File: config.mk
export PLATFORM = ihp-sg13g2
export DESIGN_NAME = apb_cmd_master
export DESIGN_NICKNAME = d
export VERILOG_FILES = /design/src/rtl/apb_cmd_master.sv
export SDC_FILE = /design/constraint.sdc
export NUM_CORES = 1
export LEC_CHECK = 0
export BUFFER_PORTS_ARGS = -buffer_cell sg13g2_buf_2
export CAP_MARGIN = 0
export CORE_ASPECT_RATIO = 1.1
export CORE_MARGIN = 18
export CORE_UTILIZATION = 51
export CTS_CLUSTER_SIZE = 4
export DETAILED_ROUTE_END_ITERATION = 6
export MAX_ROUTING_LAYER = Metal4
export PLACE_DENSITY_LB_ADDON = 0.12
export SLEW_MARGIN = 10
export SYNTH_ARGS = -nofsm -noshare
export SYNTH_HDL_FRONTEND = slang
export SYNTH_SLANG_ARGS = --single-unit
File: constraint.sdc
create_clock -name clk_in -period 1.5 [get_ports clk_in]
set_input_delay 0.075 -clock clk_in [delete_from_list [all_inputs] [get_ports clk_in]]
set_output_delay 0.075 -clock clk_in [all_outputs]
set_load 0.02 [all_outputs]
File: src/rtl/apb_cmd_master.sv
// apb_cmd_master
//   Turns single read/write commands into APB transfers, one outstanding at a time.
//   FSM: IDLE -> SETUP -> ACCESS -> RESP -> IDLE.
//
// Parameters
//   TIMEOUT_CYCLES : 1..65535, number of consecutive ACCESS cycles with PREADY low
//                    before the transfer is aborted (timeout build only)
//
// Ports
//   clk_in, reset_int                        : clock (rising edge) and async active-low reset
//   cmd_valid/cmd_ready, cmd_write/addr/wdata : command handshake and payload
//   rsp_valid/rsp_ready, rsp_rdata/err/timeout: response handshake and payload
//   PADDR/PWDATA/PWRITE/PSEL/PENABLE          : APB requester outputs
//   PRDATA/PREADY/PSLVERR                     : APB completer inputs
//   busy                                      : high whenever not IDLE
//
// Build option
//   APB_MASTER_TIMEOUT_EN : when defined, a 16-bit wait counter aborts ACCESS after
//   TIMEOUT_CYCLES stalled cycles with rsp_err=1, rsp_timeout=1, rsp_rdata=0.
//   When undefined, ACCESS waits forever and rsp_timeout is tied low.
module apb_cmd_master #(
  parameter int unsigned TIMEOUT_CYCLES = 255
) (
  input  logic        clk_in,
  input  logic        reset_int,
  input  logic        cmd_valid,
  output logic        cmd_ready,
  input  logic        cmd_write,
  input  logic [31:0] cmd_addr,
  input  logic [31:0] cmd_wdata,
  output logic        rsp_valid,
  input  logic        rsp_ready,
  output logic [31:0] rsp_rdata,
  output logic        rsp_err,
  output logic        rsp_timeout,
  output logic [31:0] PADDR,
  output logic [31:0] PWDATA,
  output logic        PWRITE,
  output logic        PSEL,
  output logic        PENABLE,
  input  logic [31:0] PRDATA,
  input  logic        PREADY,
  input  logic        PSLVERR,
  output logic        busy
);

  if (TIMEOUT_CYCLES < 1 || TIMEOUT_CYCLES > 65535) begin : g_bad_timeout
    $error("apb_cmd_master: TIMEOUT_CYCLES must be in 1..65535");
  end

  typedef enum logic [1:0] {IDLE, SETUP, ACCESS, RESP} state_e;

  state_e      state_q, state_d;
  logic [31:0] paddr_q, paddr_d;
  logic [31:0] pwdata_q, pwdata_d;
  logic        pwrite_q, pwrite_d;
  logic [31:0] rdata_q, rdata_d;
  logic        err_q, err_d;

`ifdef APB_MASTER_TIMEOUT_EN
  logic [15:0] cnt_q, cnt_d;
  logic        to_q, to_d;
  logic [16:0] cnt_inc;
  logic        to_hit;

  // One extra bit so the compare cannot wrap at 65535.
  assign cnt_inc = {1'b0, cnt_q} + 17'd1;
  assign to_hit  = cnt_inc >= 17'(TIMEOUT_CYCLES);
`endif

  always_comb begin
    state_d  = state_q;
    paddr_d  = paddr_q;
    pwdata_d = pwdata_q;
    pwrite_d = pwrite_q;
    rdata_d  = rdata_q;
    err_d    = err_q;
`ifdef APB_MASTER_TIMEOUT_EN
    cnt_d    = cnt_q;
    to_d     = to_q;
`endif
    case (state_q)
      IDLE: begin
        if (cmd_valid) begin
          paddr_d  = cmd_addr;
          pwdata_d = cmd_wdata;
          pwrite_d = cmd_write;
          state_d  = SETUP;
        end
      end
      SETUP: begin
`ifdef APB_MASTER_TIMEOUT_EN
        cnt_d   = '0;
`endif
        state_d = ACCESS;
      end
      ACCESS: begin
        // A completion that lands on the timeout cycle still wins.
        if (PREADY) begin
          rdata_d = pwrite_q ? 32'd0 : PRDATA;
          err_d   = PSLVERR;
`ifdef APB_MASTER_TIMEOUT_EN
          to_d    = 1'b0;
`endif
          state_d = RESP;
        end
`ifdef APB_MASTER_TIMEOUT_EN
        else if (to_hit) begin
          cnt_d   = cnt_inc[15:0];
          rdata_d = 32'd0;
          err_d   = 1'b1;
          to_d    = 1'b1;
          state_d = RESP;
        end else begin
          cnt_d   = cnt_inc[15:0];
        end
`endif
      end
      RESP: begin
        if (rsp_ready) state_d = IDLE;
      end
      default: state_d = IDLE;
    endcase
  end

  always_ff @(posedge clk_in or negedge reset_int) begin
    if (!reset_int) begin
      state_q  <= IDLE;
      paddr_q  <= '0;
      pwdata_q <= '0;
      pwrite_q <= 1'b0;
      rdata_q  <= '0;
      err_q    <= 1'b0;
`ifdef APB_MASTER_TIMEOUT_EN
      cnt_q    <= '0;
      to_q     <= 1'b0;
`endif
    end else begin
      state_q  <= state_d;
      paddr_q  <= paddr_d;
      pwdata_q <= pwdata_d;
      pwrite_q <= pwrite_d;
      rdata_q  <= rdata_d;
      err_q    <= err_d;
`ifdef APB_MASTER_TIMEOUT_EN
      cnt_q    <= cnt_d;
      to_q     <= to_d;
`endif
    end
  end

  // All outputs are straight decodes of registered state/payload.
  assign cmd_ready = (state_q == IDLE);
  assign busy      = (state_q != IDLE);
  assign PSEL      = (state_q == SETUP) || (state_q == ACCESS);
  assign PENABLE   = (state_q == ACCESS);
  assign rsp_valid = (state_q == RESP);
  assign PADDR     = paddr_q;
  assign PWDATA    = pwdata_q;
  assign PWRITE    = pwrite_q;
  assign rsp_rdata = rdata_q;
  assign rsp_err   = err_q;
`ifdef APB_MASTER_TIMEOUT_EN
  assign rsp_timeout = to_q;
`else
  assign rsp_timeout = 1'b0;
`endif

endmodule

Word-level counts from Yosys, hierarchy flattened
Cells that the tools add are included.

Register bits: 100. Output and inout port bits: 104. Logic and storage cells: 23. Input bits: 103.

Eq/ne operators: 6. Reduce and logical (&&, ||, !) cells: 6. Muxes and demuxes: 5.

Operators with widths (count): $mux 32 (1); $pmux 2 s4 (1); $mux 2 (3); $eq 2x2->1 const B (2); $ne 2x1->1 const B (2); $reduce_and 2->1 (2); $reduce_and 3->1 (1); $eq 2x1->1 const B (1); $logic_not 2->1 (1); $ne 2x2->1 const B (1); $reduce_bool 2->1 (1); $logic_or 1x1->1 (1).

Longest topological paths before layout
Gate-level depths: netlist of the first run.

Depth in word-level cells: 3. Gate-level depth with buffers: 5. Mapped depth without buffers: 3.

Least setup slack after synthesis of the first run
No wires, ideal clock.

Path kind: register -> register. Start: reg state_q[1]. End: reg paddr_q[0], in the netlist PADDR[0]. Stages on the path, launching flop included: 6. Path slack: 0.614 ns. Period minus slack after synthesis: 0.886 ns. Data required time: 1.381 ns. Arrival: 0.768 ns. Library setup time: 0.119 ns. Path buffers: 2. Cells stage by stage: dfrbpq_1 > nor2_2 > nand2_2 > buf_8 > buf_8 > mux2_1.

Word-level cells in the longest chain between the ends: 2.

RTL lines: start, declared (line 53) `state_e state_q, state_d;`; start signal, assigned (line 139) `state_q <= state_d;`; $logic_not 2->1; via cmd_ready (line 27) `output logic cmd_ready,`; $reduce_and 2->1 (no line); end signal, assigned (line 140) `paddr_q <= paddr_d;`; end, declared (line 54) `logic [31:0] paddr_q, paddr_d;`.

The timed path passes the listed nets, and every way through them passes these cells. A chain may end at the register's enable or synchronous reset.

Worst setup path after layout of the first run
Start: reg state_q[0]. End: reg pwdata_q[5], in the netlist PWDATA[5].

Word-level cells in the longest chain between the ends: 2.

RTL lines: $logic_not 2->1 (line 82) `case (state_q)`; $reduce_and 2->1 (no line); end signal, assigned (line 141) `pwdata_q <= pwdata_d;`; end, declared (line 55) `logic [31:0] pwdata_q, pwdata_d;`.

No other way between the ends.

==> results of run 1 <==
## placed cells by master, fill, tap and decap left out, drive strengths merged
cell type    netlist  routed
nand3b             1       1
nor2               1       1
nand2             33      33
buf               18     268
a21oi              2       2
dlygate4sd3        0     101
xor2               1       1
mux2              66      66
o21ai             33      33
tielo              1       1
nor2b              2       2
dfrbpq           100     100
nand2b            33      33
inv                1      13
and2               1       1
## logic make-up (layout without fill, tap and decap cells)
family,count (synthesis),in the layout
other,1,1
muxes,66,66
buffers and inverters,19,382
and+or+nand+nor,71,71
AOI/OAI and AO/OA,35,35
DFF,100,100
xor gates and xnor gates,1,1
## per-layer routing
layer / vias up / track usage
Metal4: 0 / 0.001119
Metal2: 1662 / 0.2930
Metal3: 67 / 0.1591
Metal5: - / -
Metal1: 1787 / -
## sequential cells by signal, indices dropped and copies added, names as in the netlist
signal,count
PWRITE,1
PWDATA,32
PADDR,32
rsp_err,1
rsp_rdata,32
state_q,2
## worst max-delay path: cells and delay by family, from the launching register on
kind / cells / cell delay, ps
flip-flops: 1 / 250
AND/OR/NAND/NOR: 2 / 170
multiplexers: 1 / 220
buffers and inverters: 2 / 430
## power breakdown
group	internal, mW	switching, mW
logic	1.73	1.86
registers	5.36	0.475
clock network	0.829	0.660
total	7.92	2.99
## final cells by class
class	instances	area, sq um
repair buffers	352	3852
flip-flops and latches	100	4899
multi-input cells	173	2123
clock inverters	12	65.32
clock buffers	17	391.9
inverters	1	5.443
fillers	422	2359
tie cells	1	7.258
## what timing repair did
item / in CTS / in global routing
hold buffers: 101 / 0
setup buffers: 0 / 0
endpoints found under the hold margin: 102 / 0
## final timing paths
check | to | start | cells after the start
worst max-delay path | PWDATA[5] | state_q[0] | 5
min in group asynchronous | PADDR[19] | reset_int | 2
worst min-delay path | state_q[0] | cmd_valid | 4
worst max register to register | PWDATA[5] | state_q[0] | 5
max in group asynchronous | PADDR[0] | reset_int | 4
worst min register to register | rsp_rdata[14] | rsp_rdata[14] | 2
==> flow_results.org, run 1 <==
** Run status
- Run status :: complete, but fails checks
- The final reports fail on max-fanout violations.

** Yosys
- Total nets after synthesis :: 396
- For this run, the leading register cell type out of synthesis is sg13g2_dfrbpq_1.
- Synthesis instantiated 17 different standard cells from the library.
- The post-synthesis compound-gate area fraction came to 0.04364.
- Of the post-synthesis cell area, the dominant cell type holds 0.6733.
- Leading area contributor after synthesis :: sg13g2_dfrbpq_1
- Number of warnings issued by yosys :: 1
- After synthesis the cells add up to 0.007276 sq mm.
- By area, the combinational part of the netlist is dominated by multiplexers.
- Top-count cell post-synth :: sg13g2_dfrbpq_1
- Mean cell area of the mapped netlist :: 24.83 sq um
- Simple-gate area share of the yosys netlist :: 0.08155
- Multiplexer fraction of the synthesized cell area :: 0.1646
- Area share of xor/xnor cells in the synthesized design :: 0.001995
- By area the synthesized netlist is led by sg13g2_dfrbpq_1 (67%), sg13g2_mux2_1 (16%), sg13g2_nand2b_1 (4.1%), sg13g2_o21ai_1 (4.1%), sg13g2_nand2_1 (3.2%).
- Sequential element share of the synthesized area :: 0.6733
- Most instantiated cells after synthesis :: sg13g2_dfrbpq_1 (100), sg13g2_mux2_1 (66), sg13g2_nand2b_1 (33), sg13g2_o21ai_1 (33), sg13g2_nand2_1 (32)
- Post-Syn Instances :: 293
- Flops & latches, synth :: 100

** Floorplan
- Well tap count :: 0
- Rows :: 32
- In this run the count of I/O pins placed on the die edge is 207.
- The die covers 0.02417 sq mm.
- Initial core utilization :: 0.5310
- Core Footprint :: 0.01370 sq mm
- Height of the die :: 161.3 um
- Die span in x :: 149.9 um

** Timing
- Worst slack on hold paths :: 27.27 ps
- Fin Clk Skew :: 3.068 ps
- Pins over their fanout limit :: 1
- For the final routed database, the setup TNS stands at 0 ps.
- Setup repair after global routing missed its margin :: false
- Minimum clock period :: 1189 ps
- Peak clock frequency supported by timing :: 841.2 MHz
- Setup violations remaining at the end of the flow were counted as 0.
- Transition time of the tightest slew-check pin :: 236.1 ps
- Fraction of the cycle the final worst path needs :: 0.7925
- Final critical-path setup slack :: 311.2 ps
- The number of hold violations in the final report is 0.
- Number of slew-limit violations in the final report :: 0
- Slew HR :: 0.9059

** Routing
- Number of DRC markers in iteration 0 :: 147
- For this block, wires on Metal2 add up to 11100 um.
- Pre-Repair DR Iteration Count :: 4
- After detailed routing, the average wire length per cell comes to 29.70 um.
- For this block, the via count after detailed routing is 3516.
- Post-DRT Antenna Nets :: 0
- Routed length on Metal3 :: 7947 um
- Metal4 routed wirelength :: 430 um
- For this block, the routed nets add up to 19480 um of wire.
- Number of DRC violations after detailed routing :: 0
- Using the TritonRoute via totals, the vias-per-cell ratio works out to 5.360.
- The highest metal layer carrying signal wires in the routed design is Metal4.

** Global routing
- The first global-routing pass estimated 29200 um of wire.
- Entering global routing, the biggest net connects 17 pins.
- The initial antenna violation count came to 0.
- In the global route stage, overall resource usage came out at 0.1517.
- The via count of the first global-routing pass was 3829.
- GR Overflow Total :: 0

** CTS
- H-tree levels :: 4
- Clock tree from TritonCTS :: built
- Clock Sink Count :: 100
- In this run the clock root is driven by a sg13g2_buf_4.
- Clock buffer depth :: 2
- Skew-Pair Late Insertion Delay :: 340 ps
- After clock tree synthesis, the clock-pin slew on the worst setup and hold paths is 40 ps.
- Number of instances resized during post-cts repair :: 0
- Number of clock buffers inserted by TritonCTS :: 17

** Worst setup path
- Worst EP required :: 1720 ps
- CP Data Arrival Time :: 1410 ps
- Worst Setup Start Kind :: register
- The worst setup path is captured at a register.
- Of all nets on the critical path, the largest fanout is 8.
- CP max stage delay :: 250 ps
- For flop-to-flop paths, the worst setup slack is 310 ps.
- Slowest cell on crit path :: sg13g2_dfrbpq_1
- The critical path in this run is classified as register to register.
- Critical path cell sequence :: nor2_2, nand2_2, buf_1, buf_1, mux2_1
- The most numerous cell type found on the critical path is sg13g2_buf_1.

** Layout
- 0 antenna diodes ended up in the layout.
- Fraction of layout cells with a size suffix above 1 :: 0.3445
- Core Util, Final :: 0.8279
- Area growth from synthesis to final layout :: 55.91%
- Net count, final :: 749
- Finished Cell Area :: 0.01134 sq mm
- The finished layout holds 656 standard cells, fillers aside.

** Power
- Summed over all cells, the static leakage comes to 273.9 nW.
- IR analysis of the VDD net gives a maximum drop of 16790 uV.
- For this design the ratio of total power to cell area is 961.7 mW/mm^2.
- Total power :: 10.91 mW

** Run
- Across the run, the number of max-cap violations was 0.

** Placed design
- Port buffering added 205 buffers.
- At the placement stage, the worst setup path has a slack of 339.1 ps.
- Counting tap cells, the placed design contains a total of 526 instances.
- Global placement routability congestion :: 0.7393
- Once placement finished, the instance area stood at 0.009237 sq mm.
- Detailed placement finished with a half-perimeter wire length of 13290 um.

** Hold path
- The tightest min-delay check is of the input port to register type.
Note: power is estimated with default switching activity, not from simulation.
==> run 2, diff against run 1 <==
CORE_UTILIZATION = 47   (was 51)
clock period = 1.22 ns   (was 1.5 ns; I/O delays follow)
==> flow_results.org, run 2 (synthesis results as in run 1) <==
** Global routing
- GR Overflow Total :: 0
- The initial antenna violation count is 0.
- Overall global routing resource usage :: 0.1335
- Via count of the first global-routing pass :: 3676
- Global-route wire length before repair :: 27450 um
- Entering global routing, the biggest net connects 17 pins.

** Placed design
- Cell area after placement :: 0.009328 sq mm
- Placed Cells :: 533
- Timing analysis after detailed placement gives a worst setup slack of 97.99 ps.
- Global placement routability congestion :: 0.6847
- Half-perimeter wire length after detailed placement :: 13230 um
- Quantity of I/O buffers inserted on ports :: 205

** Routing
- Wire length per cell after detailed routing :: 27.93 um
- Detailed routing placed a total of 356 um of wire on Metal4.
- After detailed routing, the Metal3 layer carries 7754 um of wire.
- Number of DRC markers in iteration 0 :: 182
- Number of DRC violations after detailed routing :: 0
- Using the TritonRoute via totals, the vias-per-cell ratio works out to 5.128.
- The detailed router placed 3415 vias in this run.
- Post-detailed-routing wire length :: 18600 um
- In this run the top signal layer used is Metal4.
- Before antenna repair, the detailed router went through 4 iterations.
- In the final routing, the length of wire on Metal2 measures 10490 um.
- The count of nets left with antenna violations once routing finished came out at 0.

** CTS
- Clock latency on the worst-skew pair, taken at its later pin, is 340 ps.
- For this design, the sink count on the clock tree is 100.
- Clock buffer depth :: 2
- The clock tree synthesis step divided the H-tree into 4 levels.
- TritonCTS built the clock tree.
- Number of clock buffers inserted by TritonCTS :: 17
- Clock tree synthesis selected as its root buffer the cell sg13g2_buf_4.
- After clock tree synthesis, the clock-pin slew on the worst setup and hold paths is 40 ps.

** Timing
- The number of hold violations in the final report is 0.
- Final critical-path setup slack :: 149.4 ps
- Adding up every negative setup slack in the final design gives 0 ps.
- Final Setup Violations :: 0
- Between clock sinks in the finished design, the worst skew comes to 3.934 ps.
- Subtracting the final worst setup slack from the clock period gives 1071 ps.
- Slew HR :: 0.9097
- Fraction of the cycle the final worst path needs :: 0.8775
- The number of max-fanout violations in the final report was 1.
- Number of slew-limit violations in the final report :: 0
- Static timing analysis puts the maximum clock frequency at 934.1 MHz.
- Transition time of the tightest slew-check pin :: 226.4 ps
- Setup repair after global routing missed its margin :: false

** Run status
- The flow ran to the end, but the final reports show violations.
- Violations in the final reports :: max-fanout violations

** Worst setup path
- The largest individual stage delay along the critical path comes from the cell sg13g2_dfrbpq_1.
- Critical path cell sequence :: nor2_2, nand2_2, buf_8, buf_1, mux2_1
- Setup slack on the worst reg-to-reg path comes out at 150 ps.
- Worst setup path class :: register to register
- Worst EP required :: 1440 ps
- In this run the critical register-to-register path is launched from state_q[1].
- Worst Setup Start Kind :: register
- The largest single stage delay on the critical path is 230 ps.
- Terminus of the critical flop-to-flop path :: PADDR[31]
- Data on the critical path arrives at its endpoint at 1290 ps.
- Endpoint type of the worst setup path :: register
- Cells on worst reg2reg path :: 5
- Largest fanout of any net on the critical path :: 8

** Power
- For this design the ratio of total power to cell area is 1167 mW/mm^2.
- Worst IR drop on VDD :: 17860 uV
- For this design the static power due to leakage is 347.9 nW.

** Floorplan
- For this configuration, the core starts out at a cell density of 0.4794.
- The region available for standard cell placement spans 0.01518 sq mm.
- Die Area :: 0.02574 sq mm
- During I/O placement, the number of pins put on the boundary was 207.
- The die is 166.5 um tall.
- The floorplan has 34 rows.
- Die span in x :: 154.6 um
- Tap insertion was completed with 0 tapcells.

** Run
- Number of maximum-capacitance constraint violations :: 0

** Hold path
- Min-Delay Path Depth :: 4
- Hold Path Class :: input port to register
- For hold timing, the worst endpoint is PWDATA[13].
- Startpoint of the lowest-slack hold path :: cmd_valid

** Layout
- In the layout the commonest cells are sg13g2_buf_2 (210), sg13g2_dlygate4sd3_1 (102), sg13g2_dfrbpq_1 (100), sg13g2_mux2_1 (66), sg13g2_buf_1 (47).
- Number of antenna cells inserted :: 0
- Measured on the finished design, the core utilization comes to 0.7555.
- Leaving out fill and tap cells, the most frequent cell in the layout is sg13g2_buf_2.
- In the final layout, the share of cells above drive strength 1 is 0.3483.
- Filler cell count :: 603
- Final non-filler cell total :: 666
- Finished Cell Area :: 0.01147 sq mm
- After the last flow step, the layout net total stands at 759.
- The area growth from synthesis to layout is 57.58%.
-- run 2: changes by cell type in the layout (fill, tap and decap cells not counted), sizes merged --
cell / delta
buf: +9
dlygate4sd3: +1
-- run 2: area by class of cell --
class | instances | area [sq um] | share of cell area
clock buffer | 17 | 391.9 | 0.03418
sequential | 100 | 4899 | 0.4273
timing repair buffer | 362 | 3974 | 0.3466
clock inverter | 12 | 65.32 | 0.005697
inverter | 1 | 5.443 | 0.0004748
tie | 1 | 7.258 | 0.0006330
multi-input combinational | 173 | 2123 | 0.1852
-- run 2: how the worst max path moves through the flow --
stage / from / end / slack, ps / cells after the start
2_1_floorplan: state_q[1] / PADDR[0] / 330 / 5
3_3_place_gp: state_q[0] / PADDR[0] / 180 / 5
3_5_place_dp: state_q[1] / PADDR[31] / 100 / 5
4_1_cts: state_q[1] / PADDR[31] / 90 / 5
5_1_grt: state_q[1] / PADDR[0] / 40 / 5
6_report: state_q[1] / PADDR[31] / 150 / 5
-- run 2: routing by layer --
layer,vias up,GRT usage
Metal5,-,-
Metal4,0,0.001404
Metal3,57,0.1394
Metal2,1552,0.2581
Metal1,1806,-
-- run 2: repair_timing --
action	in CTS	in global routing
gates resized for setup	0	0
endpoints found under the setup margin	0	4
hold buffers	102	0
setup buffers	0	2
hold endpoints to repair	103	0
-- run 2: where the power goes --
group	internal (mW)	switching, mW
logic	2.17	2.22
clock network	1.02	0.810
registers	6.59	0.575
-- run 2: critical path, delay by kind of cell (launching register included) --
family                 cells  cell delay, ps
buffers and inverters      2             290
DFF                        1             230
muxes                      1             180
and+or+nand+nor            2             250
-- run 2: through the flow --
stage	power, mW	hold slack (ps)
5_1_grt	13.98	89.46
6_report	13.38	105.9
4_1_cts	13.39	46.78
3_3_place_gp	11.26	223.1
3_5_place_dp	11.34	220.3
2_1_floorplan	9.513	135.9
==> run 3, diff against run 2 <==
PLACE_DENSITY = 0.83   (was not set)
PLACE_DENSITY_LB_ADDON = not set   (was 0.12)
==> flow_results.org, run 3 (synthesis results as in run 1) <==
** Routing
- For this block, the initial DRC count from the detailed router was 195.
- Before antenna repair, the detailed router went through 4 iterations.
- Wire length per cell after detailed routing :: 31.36 um
- Post-detailed-routing wire length :: 20600 um
- Post-DRT Antenna Nets :: 0
- In the routed design, unresolved DRC markers number 0.
- Dividing the detail-routed via count by the number of cells gives 5.539.
- Detailed routing inserted a total of 3639 vias.

** Placed design
- At the end of routability-driven placement, the weighted congestion stood at 0.7435.
- Placed Cells :: 526
- Half-perimeter wire length after detailed placement :: 13380 um
- The count of buffers added on input and output ports is 205.

** Floorplan
- Height of the die :: 166.5 um
- Die Area :: 0.02574 sq mm
- The die is 154.6 um wide.
- Row generation in the floorplan step produced 34 rows.
- Well tap count :: 0
- Initial core utilization :: 0.4794
- Boundary pin count :: 207
- Core Footprint :: 0.01518 sq mm

** Global routing
- Global-route wire length before repair :: 30100 um
- Entering global routing, the biggest net connects 17 pins.
- After global routing the overflow that remains totals 0.
- Antenna violations before repair :: 0
- Via count of the first global-routing pass :: 3812
- Overall global routing resource usage :: 0.1482

** Power
- VDD sags by at most 17530 uV.
- Static leakage :: 364.6 nW
- For this design the ratio of total power to cell area is 1183 mW/mm^2.

** Timing
- Slew HR :: 0.9000
- Peak clock frequency supported by timing :: 903.1 MHz
- Setup repair after global routing missed its margin :: false
- Post-Route Setup TNS :: 0 ps
- The final max-slew violation count is 0.
- Dividing the final minimum period by the clock period gives 0.9076.
- Minimum clock period :: 1107 ps
- Transition time of the tightest slew-check pin :: 250.8 ps
- The number of max-fanout violations in the final report came to 1.
- Setup violations remaining at the end of the flow were counted as 0.
- The number of hold violations in the final report was 0.
- Fin Clk Skew :: 4.966 ps

** Worst setup path
- Together, buffers and inverters on the worst path number 2.
- The largest single stage delay on the critical path is 250 ps.
- Largest delay contributor family on the critical path :: buffers and inverters
- Walking the worst path, the cells encountered are nor2_2, nand2_2, buf_4, buf_1, mux2_1.
- Worst EP required :: 1430 ps
- Critical Path Start :: state_q[0]
- Slowest cell on crit path :: sg13g2_dfrbpq_1
- Worst setup path class :: register to register
- Worst Setup Start Kind :: register
- Endpoint type of the worst setup path :: register
- Worst reg2reg path startpoint :: state_q[0]
- Largest fanout of any net on the critical path :: 8
- CP Data Arrival Time :: 1320 ps

** CTS
- Clock tree from TritonCTS :: built
- The tree is rooted in a sg13g2_buf_4.
- Clock-pin slew was measured on the worst setup and hold paths at 40 ps.
- H-tree levels :: 4
- Buffers inserted during clock tree synthesis total 17.
- Clock Sink Count :: 100
- Post-CTS setup buffers :: 0
- Clock buffer depth :: 2
- Clock latency on the worst-skew pair, taken at its later pin, is 340 ps.

** Layout
- Filler cell count :: 543
- Final non-filler cell total :: 657
- Fraction of layout cells with a size suffix above 1 :: 0.3623
- The net count of the finished layout is 750.
- The library cells used most frequently in the layout, excluding fill and tap cells, are sg13g2_buf_2 (216), sg13g2_dlygate4sd3_1 (102), sg13g2_dfrbpq_1 (99), sg13g2_mux2_1 (66).
- Leaving out fill and tap cells, the most frequent cell in the layout is sg13g2_buf_2.
- Number of antenna cells inserted :: 0
- Area of combinational cells with multiple inputs :: 0.002123 sq mm
- Compared with the post-synthesis result, the final layout area differs by 56.63%.
- The sequential cells in the finished layout cover a total of 0.004901 sq mm.
- For this run, the share of the core covered by cells in the final layout is 0.7510.

** Run status
- Run status :: complete, but fails checks
- The checks that failed: max-fanout violations.

** Run
- The tool flagged a number of max-cap violations equal to 0.

** Hold path
- Startpoint of the lowest-slack hold path :: rsp_ready
- Hold Path Class :: input port to register
[run 3: cell types whose count changed in the layout (fill, tap and decap cells not counted), sizes merged]
cell	previous run	this run
buf	277	268
[run 3: report_power, final]
group	switching [mW]	internal, mW
Combinational	2.31	2.14
Sequential	0.600	6.59
Clock	0.819	1.02
[run 3: worst reg2reg max path, stage delays in order, from the launching register on]
cell and delay [ps]:
sg13g2_dfrbpq_1 250, sg13g2_nor2_2 90, sg13g2_nand2_2 80, sg13g2_buf_4 130
sg13g2_buf_1 210, sg13g2_mux2_1 220
[run 3: metrics by stage]
stage,area (sq um),total power [mW],hold WS [ps],setup slack [ps]
2_1_floorplan,7276,9.513,135.9,333.7
3_3_place_gp,9264,11.21,212.8,202.7
3_5_place_dp,9272,11.35,214.9,127.9
4_1_cts,11380,13.38,1.863,99.85
5_1_grt,11400,14.03,234.3,23.83
6_report,11400,13.48,250.4,112.7
[run 3: per-layer routing]
layer / vias to the layer above / GRT usage / wire (um)
Metal1: 1793 / - / -
Metal5: - / - / 0
Metal2: 1756 / 0.2953 / 11820
Metal4: 0 / 0.003333 / 580
Metal3: 90 / 0.1466 / 8203
[run 3: final timing paths]
| check | end | slack, ps | cells after the start |
|---|---|---|---|
| setup / recovery | PWDATA[14] | 110 | 5 |
| min in group asynchronous | PADDR[25] | 360 | 2 |
| max in group asynchronous | PADDR[9] | 400 | 4 |
| hold / removal | state_q[1] | 250 | 3 |
| setup reg to reg | PWDATA[14] | 110 | 5 |
| hold reg to reg | rsp_rdata[18] | 280 | 2 |
[run 3: timing repair]
item	CTS	global route
endpoints found under the hold margin	101	1
hold buffers	101	1
resized for setup	0	1
setup endpoints to repair	0	1
[run 3: final cells by class]
cell class	count	area share
clock buffer	17	0.03439
sequential	100	0.4300
clock inverter	12	0.005732
inverter	1	0.0004776
timing repair buffer	353	0.3425
tie	1	0.0006368
multi-input combinational	173	0.1863
